**src/rtl/hazard_ctrl.sv**
```systemverilog
// Pipeline sequencing controller: load-use stalls, branch/jump fetch flush,
// halt drain to global halt, and a saturating load-use stall-cycle counter.
module hazard_ctrl #(
  parameter int unsigned LOAD_LAT     = 1,
  parameter int unsigned DRAIN_CYCLES = 3
) (
  input  logic        i_clk,
  input  logic        i_nRst,
  input  logic [3:0]  i_rdReg1,
  input  logic [3:0]  i_rdReg2,
  input  logic        i_rdEn1,
  input  logic        i_rdEn2,
  input  logic [3:0]  i_exWrReg,
  input  logic        i_exWrRegEn,
  input  logic        i_exMemRd,
  input  logic        i_sawBr,
  input  logic        i_sawJ,
  input  logic        i_idHlt,
  output logic        o_stallPC,
  output logic        o_stallIFID,
  output logic        o_flushIFID,
  output logic        o_bubbleIDEX,
  output logic        o_hlt,
  output logic [1:0]  o_state,
  output logic [15:0] o_stallCnt
);

  typedef enum logic [1:0] {
    RUN    = 2'd0,
    STALL  = 2'd1,
    DRAIN  = 2'd2,
    HALTED = 2'd3
  } state_t;

  state_t     state, state_nxt;
  logic [3:0] cnt, cnt_nxt;
  logic       hazard;
  logic       stall_cyc;

  // Register 0 is hard-wired, so a load targeting it never blocks a reader.
  assign hazard = i_exMemRd & i_exWrRegEn & (i_exWrReg != 4'd0) &
                  ((i_rdEn1 & (i_rdReg1 == i_exWrReg)) |
                   (i_rdEn2 & (i_rdReg2 == i_exWrReg)));

  always_comb begin
    state_nxt    = state;
    cnt_nxt      = cnt;
    o_stallPC    = 1'b0;
    o_stallIFID  = 1'b0;
    o_flushIFID  = 1'b0;
    o_bubbleIDEX = 1'b0;
    stall_cyc    = 1'b0;
    case (state)
      RUN: begin
        if (hazard) begin
          o_stallPC    = 1'b1;
          o_stallIFID  = 1'b1;
          o_bubbleIDEX = 1'b1;
          stall_cyc    = 1'b1;
          if (LOAD_LAT > 1) begin
            state_nxt = STALL;
            cnt_nxt   = 4'(LOAD_LAT - 1);
          end
        end else if (i_idHlt) begin
          o_stallPC   = 1'b1;
          o_flushIFID = 1'b1;
          state_nxt   = DRAIN;
          cnt_nxt     = 4'(DRAIN_CYCLES);
        end else if (i_sawBr | i_sawJ) begin
          o_flushIFID = 1'b1;
        end
      end
      STALL: begin
        o_stallPC    = 1'b1;
        o_stallIFID  = 1'b1;
        o_bubbleIDEX = 1'b1;
        stall_cyc    = 1'b1;
        cnt_nxt      = cnt - 4'd1;
        if (cnt == 4'd1) state_nxt = RUN;
      end
      DRAIN: begin
        o_stallPC    = 1'b1;
        o_flushIFID  = 1'b1;
        o_bubbleIDEX = 1'b1;
        cnt_nxt      = cnt - 4'd1;
        if (cnt == 4'd1) state_nxt = HALTED;
      end
      HALTED: begin
        o_stallPC    = 1'b1;
        o_flushIFID  = 1'b1;
        o_bubbleIDEX = 1'b1;
      end
      default: state_nxt = RUN;
    endcase
  end

  always_ff @(posedge i_clk or negedge i_nRst) begin
    if (!i_nRst) begin
      state      <= RUN;
      cnt        <= '0;
      o_hlt      <= 1'b0;
      o_stallCnt <= '0;
    end else begin
      state <= state_nxt;
      cnt   <= cnt_nxt;
      o_hlt <= (state_nxt == HALTED);
      if (stall_cyc && (o_stallCnt != '1)) o_stallCnt <= o_stallCnt + 16'd1;
    end
  end

  assign o_state = state;

endmodule

```
**config.mk**
```make
export PLATFORM = asap7
export DESIGN_NAME = hazard_ctrl
export DESIGN_NICKNAME = d
export VERILOG_FILES = /design/src/rtl/hazard_ctrl.sv
export SDC_FILE = /design/constraint.sdc
export NUM_CORES = 1
export LEC_CHECK = 0
export ABC_AREA = 1
export BUFFER_PORTS_ARGS = -buffer_cell BUFx2_ASAP7_75t_R
export CAP_MARGIN = 0
export CORE_MARGIN = 1
export CORE_UTILIZATION = 52
export CORNER = TC
export CTS_CLUSTER_DIAMETER = 20
export DETAILED_ROUTE_END_ITERATION = 8
export PLACE_DENSITY = 0.77
export SYNTH_ARGS = -nofsm -noshare
export SYNTH_HDL_FRONTEND = slang
export SYNTH_SLANG_ARGS = --single-unit
```
**constraint.sdc**
```tcl
# times in ps, capacitances in fF
create_clock -name i_clk -period 330 [get_ports i_clk]
set_input_delay 16.5 -clock i_clk [delete_from_list [all_inputs] [get_ports i_clk]]
set_output_delay 16.5 -clock i_clk [all_outputs]
set_load 5 [all_outputs]
```
==> reports/metrics.yaml, run 1 <==
status:
  status: "finished, final reports clean"
synth:
  yosys-top-cells-area: "DFFASRHQNx1 (32%), OAI21x1 (16%), XOR2x2 (7.6%), NAND2x1 (5.4%), NOR2x1 (4.8%)"
  yosys_register_bits: 23
  netlist_area_sq_um: 27.4
  ys_types: 33
  syn_avg_cell_area_sq_um: 0.137
  yosys_warnings: 1
  netlist_top_cells_count: "OAI21x1 (38), INVx1 (24), DFFASRHQNx1 (23)"
  synth.top_cell.area_share: 0.318
  yosysMostFrequentCell: "OAI21x1"
  synthFlopType: "DFFASRHQNx1"
  yosys.area.top_type: "DFFASRHQNx1"
  synth_cells: 200
  seq_area_frac_synth: 0.318
  synth-async-reset-ratio: 1.00
die:
  rows: 26
  chipWidth_microns: 9.26
  boundaryPins: 44
  die-area_sq_um: 85.8
  fp.dieH_microns: 9.26
  coreArea_sq_um: 50.8
  initial_core_util: 0.540
timing:
  finalSetupViolCount: 0
  worst_pin_slew_ps: 105
  final.setup.tns_ps: 0
  slew_violations: 0
  whs_ps: 4.86
  fmax_ghz: 3.26
  rsz0062_at_grt: "no"
  clock_skew_ps: 4.46
  period_minus_slack_ps: 306
  relSlewSlack: 0.673
  hold_viol_final: 0
  fin_crit_sh: 0.928
worst_setup_path:
  crit_required_ps: 360
  r2r-end: "o_stallCnt[7]$_DFFE_PN0P_"
  cp-end-kind: "flop"
  path_class: "flop to flop"
  cp-endpoint: "o_stallCnt[7]$_DFFE_PN0P_"
  critPathArrivalTime_ps: 336
  r2r_start: "o_stallCnt[2]$_DFFE_PN0P_"
  rr_worst_depth: 8
  startpoint_type: "flop"
  rrSetupSlack_ps: 24
  critical_path.max_fanout: 14
  worstSetupStartpoint: "o_stallCnt[2]$_DFFE_PN0P_"
cells_and_area:
  postLayoutCoreUtil: 0.654
  nNetsFinal: 292
  final_layout_size_suffix_gt1_frac: 0.370
  antenna_cells: 0
  fin_cells: 322
  syn_to_final_growth_pct: 21.0
detailed_routing:
  wl_m3_microns: 221
  wl_m2_microns: 174
  vias: 1811
  drtIter0Drc: 15
  drc: 0
  dr.pass1.iters: 4
  vias_per_cell: 5.62
  routed_wl_microns: 441
  routedWlPerCell_microns: 1.37
  wl_m4_microns: 34
  antenna_left: 0
global_route:
  grt_max_degree: 24
  grt_pass1_wl_microns: 798
  grt-ovfl-total: 0
  grt_pass1_vias: 1828
  grt_util_all_layers: 0.0692
clock_network:
  cts_tree: "built"
  cts_buffer_depth: 2
  post-cts-setup-buffers: 0
  path_clk_slew_ps: 40
  cts_root_buffer: "BUFx2"
  h-tree-depth: 1
  clk_latency_ps: 49
  cts_buffers: 3
  clock-sinks: 23
power:
  p_per_area_nw_per_um2: 6840
  ir_worst_vdd_v: 0.00194
  p_leak_nw: 25.9
worst_hold_path:
  hp-class: "primary input to asynchronous set/reset pin"
placement:
  io_buffers: 43
  hpwlAfterDp_microns: 367
  place_congestion: 0.520
  place_inst: 315
run:
  drv.max_cap_violation_count: 0
[flip-flops by register name, summed over array words and instances (netlist names)]
register    cells
o_hlt           1
o_state         2
o_stallCnt     16
cnt             4
[metal layers]
layer	global-route usage	vias up	part of all wire
M7	0	-	0
M2	0.150	972	0.39
M5	0.0187	0	0.025
M1	-	742	-
M3	0.143	81	0.50
M6	0	0	0
M4	0.0246	16	0.077
[metrics by stage]
stage          worst slack [ps]  power, W  cell area [sq um]
6_report                   23.6  0.000227               33.2
5_1_grt                    8.24  0.000236               33.2
4_1_cts                    21.9  0.000229               33.2
3_5_place_dp               26.4  0.000182               32.6
3_3_place_gp               32.5  0.000181               32.6
2_1_floorplan              30.7  0.000166               28.4
[where the power goes]
group	switching (W)	leakage, nW	internal [W]
Clock	0.0000253	0.512	0.0000221
Combinational	0.0000561	21.8	0.0000395
Sequential	0.0000117	3.57	0.0000726
Total	0.0000931	25.9	0.000134
[critical path, stage by stage, from the launching register on]
cell         delay (ps)
DFFASRHQNx1          75
NOR2x1               29
NAND3x2              36
NOR2x2               26
NAND2x2              19
NOR2x2               18
NAND3x2              20
NAND2x2              36
OAI21x1              24
[area by class of cell]
class                   instances  area [sq um]
fillers                       296          17.6
multi-input cells             136          16.1
flip-flops and latches         23          8.72
repair buffers                 50          3.70
inverters                      34          1.74
well taps                      52          1.52
tie cells                      23          1.01
clock buffers                   4         0.423
[cell usage in the layout, fill, tap and decap left out]
master,synthesis,final
AND2x2,4,4
AND3x1,2,2
AND3x2,1,1
AND4x1,2,2
AO21x1,7,7
AOI21x1,8,8
BUFx10,0,1
BUFx2,1,49
BUFx3,1,4
DFFASRHQNx1,23,23
INVx1,24,24
INVx2,8,8
INVx3,1,1
INVx8,1,1
NAND2x1,17,17
NAND2x2,3,3
NAND3x1,3,3
NAND3x2,2,2
NOR2x1,15,15
NOR2x2,3,3
NOR3x1,3,3
OA21x2,3,3
OAI21x1,38,38
OR2x2,2,2
OR3x1,1,1
OR4x1,1,1
TIEHIx1,1,23
XNOR2x1,2,2
XNOR2x2,5,5
XOR2x1,1,1
XOR2x2,13,13
[kinds of logic after synthesis]
logic type | count (synthesis) | synth area share
other | 1 | 0.00159
and+or+nand+nor | 59 | 0.234
DFF | 23 | 0.318
buffers and inverters | 40 | 0.0935
xor gates and xnor gates | 21 | 0.124
AOI/OAI and AO/OA | 56 | 0.229
[what timing repair did]
action / CTS / global route
hold buffers: 3 / 0
endpoints found under the setup margin: 0 / 0
endpoints found under the hold margin: 24 / 0
gates resized for setup: 0 / 0
[worst min path at each step]
stage	start	to	slack, ps
global route	i_nRst	o_stallCnt[3]$_DFFE_PN0P_	6
detailed placement	i_nRst	o_stallCnt[3]$_DFFE_PN0P_	36
global placement	i_nRst	o_stallCnt[3]$_DFFE_PN0P_	36
finish	i_nRst	o_stallCnt[3]$_DFFE_PN0P_	5
CTS	i_nRst	o_stallCnt[3]$_DFFE_PN0P_	5
floorplan	i_nRst	cnt[0]$_DFFE_PN0P_	-5
Power figures use the tool's default switching activity.
==> run 2, diff against run 1 <==
--- a/config.mk
+++ b/config.mk
@@ -5,7 +5,6 @@
 export SDC_FILE = /design/constraint.sdc
 export NUM_CORES = 1
 export LEC_CHECK = 0
-export ABC_AREA = 1
 export BUFFER_PORTS_ARGS = -buffer_cell BUFx2_ASAP7_75t_R
 export CAP_MARGIN = 0
 export CORE_MARGIN = 1
@@ -13,7 +12,9 @@
 export CORNER = TC
 export CTS_CLUSTER_DIAMETER = 20
 export DETAILED_ROUTE_END_ITERATION = 8
-export PLACE_DENSITY = 0.77
+export PLACE_DENSITY = 0.79
+export RECOVER_POWER = 100
+export SKIP_LAST_GASP = 1
 export SYNTH_ARGS = -nofsm -noshare
 export SYNTH_HDL_FRONTEND = slang
 export SYNTH_SLANG_ARGS = --single-unit
==> run 2 against run 1 <==
Sequential share of layout area rose by 5.6 points. Worst setup slack better by 0.58 ps. Sequential cell count is the same. Synthesized area shrank 22%. Via count fell by 7.0%. Clock power is 22% lower. Synthesized cell count fell by 27%. Final cell count is 17% lower. Critical path type is now flop to output pin. Largest power group is now sequential cells.
==> reports/metrics.yaml, run 2 <==
cells_and_area:
  final_layout_size_suffix_gt1_frac: 0.382  # was 0.370
  final_cell_mix: "BUFx2 (54), DFFASRHQNx1 (23), TIEHIx1 (23), INVx1 (22)"  # was BUFx2 (49), OAI21x1 (38), INVx1 (24), DFFASRHQNx1 (23), TIEHIx1 (23)
  syn_to_final_growth_pct: 27.7  # was 21.0%
  regMostFlops: "o_stallCnt"  # unchanged
  layout_commonest_cell: "BUFx2"  # unchanged
  largest_reg_flops: 16  # unchanged
  nNetsFinal: 242  # was 292
  fillers: 204  # was 296
  antenna_cells: 0  # unchanged
  postLayoutCoreUtil: 0.691  # was 0.654
  final_cell_area_sq_um: 27.4  # was 33.2 sq um
global_route:
  grt_pass1_wl_microns: 730  # was 798 microns
  grt_max_degree: 24  # unchanged
  grt_pass1_vias: 1572  # was 1828
  grt_util_all_layers: 0.0813  # was 0.0692
  grt-ovfl-total: 0  # unchanged
power:
  p_leak_nw: 21.9  # was 25.9 nW
  p_per_area_nw_per_um2: 9140  # was 6840 nW/um^2
  p_total_w: 0.000250  # was 0.000227 W
  ir_worst_vdd_v: 0.00332  # was 0.00194 V
synth:
  ys_types: 31  # was 33
  yosys-top-cells-area: "DFFASRHQNx1 (41%), XNOR2x2 (9.0%), AND3x1 (4.9%), INVx1 (4.5%), AOI22x1 (3.4%)"  # was DFFASRHQNx1 (32%), OAI21x1 (16%), XOR2x2 (7.6%), NAND2x1 (5.4%), NOR2x1 (4.8%)
  yosys.area.top_type: "DFFASRHQNx1"  # unchanged
  synth.top_cell.area_share: 0.407  # was 0.318
  yosys_register_bits: 23  # unchanged
  synth_cells: 147  # was 200
  yosysMostFrequentCell: "DFFASRHQNx1"  # was OAI21x1
  yosys_warnings: 1  # unchanged
  synth-async-reset-ratio: 1.00  # unchanged
  syn_avg_cell_area_sq_um: 0.146  # was 0.137 sq um
  seq_area_frac_synth: 0.407  # was 0.318
  netlist_area_sq_um: 21.4  # was 27.4 sq um
  netlist_top_cells_count: "DFFASRHQNx1 (23), INVx1 (22), AND3x1 (12), XNOR2x2 (12)"  # was OAI21x1 (38), INVx1 (24), DFFASRHQNx1 (23)
  synthFlopType: "DFFASRHQNx1"  # unchanged
die:
  fp.dieH_microns: 8.42  # was 9.26 microns
  die-area_sq_um: 70.8  # was 85.8 sq um
  chipWidth_microns: 8.42  # was 9.26 microns
  boundaryPins: 44  # unchanged
  rows: 23  # was 26
  initial_core_util: 0.541  # was 0.540
  coreArea_sq_um: 39.6  # was 50.8 sq um
status:
  status: "finished, final reports clean"  # unchanged
placement:
  hpwlAfterDp_microns: 357  # was 367 microns
  place_area_sq_um: 26.9  # was 32.6 sq um
  io_buffers: 43  # unchanged
  place_congestion: 0.531  # was 0.520
worst_setup_path:
  slowest_delay_ps: 76  # was 75 ps
  critPathArrivalTime_ps: 289  # was 336 ps
  crit_family: "flip-flops"  # was simple AND/OR/NAND/NOR gates
  path_class: "flop to output pin"  # was flop to flop
  crit_required_ps: 314  # was 360 ps
  path_cells: "INVx1 > AO221x1 > OR3x1 > BUFx2"  # was NOR2x1 > NAND3x2 > NOR2x2 > NAND2x2 > NOR2x2 > NAND3x2 > NAND2x2 > OAI21x1
  r2r_start: "o_stallCnt[11]$_DFFE_PN0P_"  # was o_stallCnt[2]$_DFFE_PN0P_
  cp-end-kind: "output pin"  # was flop
  worstSetupStartpoint: "o_state[0]$_DFF_PN0_"  # was o_stallCnt[2]$_DFFE_PN0P_
  cp_slowest_cell: "DFFASRHQNx1"  # unchanged
  startpoint_type: "flop"  # unchanged
  critPathBufInv: 2  # was 0
  critical_path.max_fanout: 13  # was 14
clock_network:
  cts_buffer_depth: 2  # unchanged
  post-cts-setup-buffers: 0  # unchanged
  clk_latency_ps: 48  # was 49 ps
  cts_tree: "built"  # unchanged
  clock-sinks: 23  # unchanged
  h-tree-depth: 1  # unchanged
  cts_root_buffer: "BUFx2"  # unchanged
  cts_buffers: 3  # unchanged
  path_clk_slew_ps: 38  # was 40 ps
worst_hold_path:
  hp-class: "primary input to flop"  # was primary input to asynchronous set/reset pin
  min_from: "i_idHlt"
timing:
  fin_crit_sh: 0.927  # was 0.928
  finalSetupViolCount: 0  # unchanged
  fmax_ghz: 3.27  # was 3.26 GHz
  rsz0062_at_grt: "no"  # unchanged
  period_minus_slack_ps: 306  # about the same
  worst_pin_slew_ps: 106  # was 105 ps
  clock_skew_ps: 4.08  # was 4.46 ps
  hold_viol_final: 0  # unchanged
  whs_ps: 3.56  # was 4.86 ps
  final.setup.tns_ps: 0  # unchanged
  relSlewSlack: 0.668  # was 0.673
  slew_violations: 0  # unchanged
detailed_routing:
  routed_wl_microns: 437  # was 441 microns
  antenna_left: 0  # unchanged
  drc: 0  # unchanged
  wl_m2_microns: 150  # was 174 microns
  wl_m4_microns: 51  # was 34 microns
  routedWlPerCell_microns: 1.64  # was 1.37 microns
  vias_per_cell: 6.33  # was 5.62
  wl_m3_microns: 222  # was 221 microns
  dr.pass1.iters: 2  # was 4
  vias: 1684  # was 1811
  drtIter0Drc: 27  # was 15
run:
  drv.max_cap_violation_count: 0  # unchanged
[run 2: path summary, 6_finish.rpt]
| path | endpoint | slack (ps) | cells after the start |
|---|---|---|---|
| min in group asynchronous | o_stallCnt[8]$_DFFE_PN0P_ | 6 | 3 |
| worst min register to register | o_stallCnt[7]$_DFFE_PN0P_ | 61 | 1 |
| worst max register to register | o_stallCnt[12]$_DFFE_PN0P_ | 30 | 5 |
| worst max-delay path | o_stallPC | 24 | 4 |
| max in group asynchronous | o_stallCnt[5]$_DFFE_PN0P_ | 296 | 3 |
| worst min-delay path | o_state[1]$_DFF_PN0_ | 4 | 3 |
[run 2: metrics by stage]
stage / std cells / setup WS (ps)
CTS: 266 / 32.7
detailed placement: 259 / 35.6
global placement: 259 / 40.5
finish: 266 / 24.2
floorplan: 169 / 48.0
global route: 266 / 15.2
[run 2: area by class of cell]
class,count,area [sq um],share of cell area
clock buffers,4,0.292,0.0107
inverters,22,0.962,0.0352
multi-input cells,98,11.4,0.416
flip-flops and latches,23,8.72,0.319
well taps,46,1.34,0.0490
tie cells,23,1.01,0.0368
repair buffers,50,3.65,0.133
[run 2: cell families (layout without fill, tap and decap cells)]
kind of cell | Yosys count | after routing | synth area share
flip-flops | 23 | 23 | 0.407
buffers and inverters | 25 | 76 | 0.0585
other | 1 | 23 | 0.00204
AND/OR/NAND/NOR | 55 | 55 | 0.253
AO/OA/AOI/OAI | 27 | 27 | 0.157
XOR/XNOR | 16 | 16 | 0.123
[run 2: repair_timing]
action / 4_1_cts / 5_1_grt
gates resized for setup: 0 / 0
endpoints found under the hold margin: 24 / 0
hold buffers: 3 / 0
[run 2: worst register-to-register path, stage delays in order, from the launching register on]
cell and delay (ps):
DFFASRHQNx1 79, OR5x1 63, OR4x1 53, OR2x2 36, AND3x1 32, AOI22x1 20
[run 2: routing by layer]
metal	share of wire	GRT usage	vias to the layer above
M1	-	-	631
M2	0.34	0.177	920
M3	0.51	0.166	112
M4	0.12	0.0372	21
M5	0.025	0.0183	0
M6	0	0	0
M7	0	0	-
[run 2: power by group]
part	leakage (nW)	internal (W)	switching (W)
registers	4.43	0.0000927	0.0000189
clock network	0.273	0.0000124	0.0000244
logic	17.2	0.0000438	0.0000577
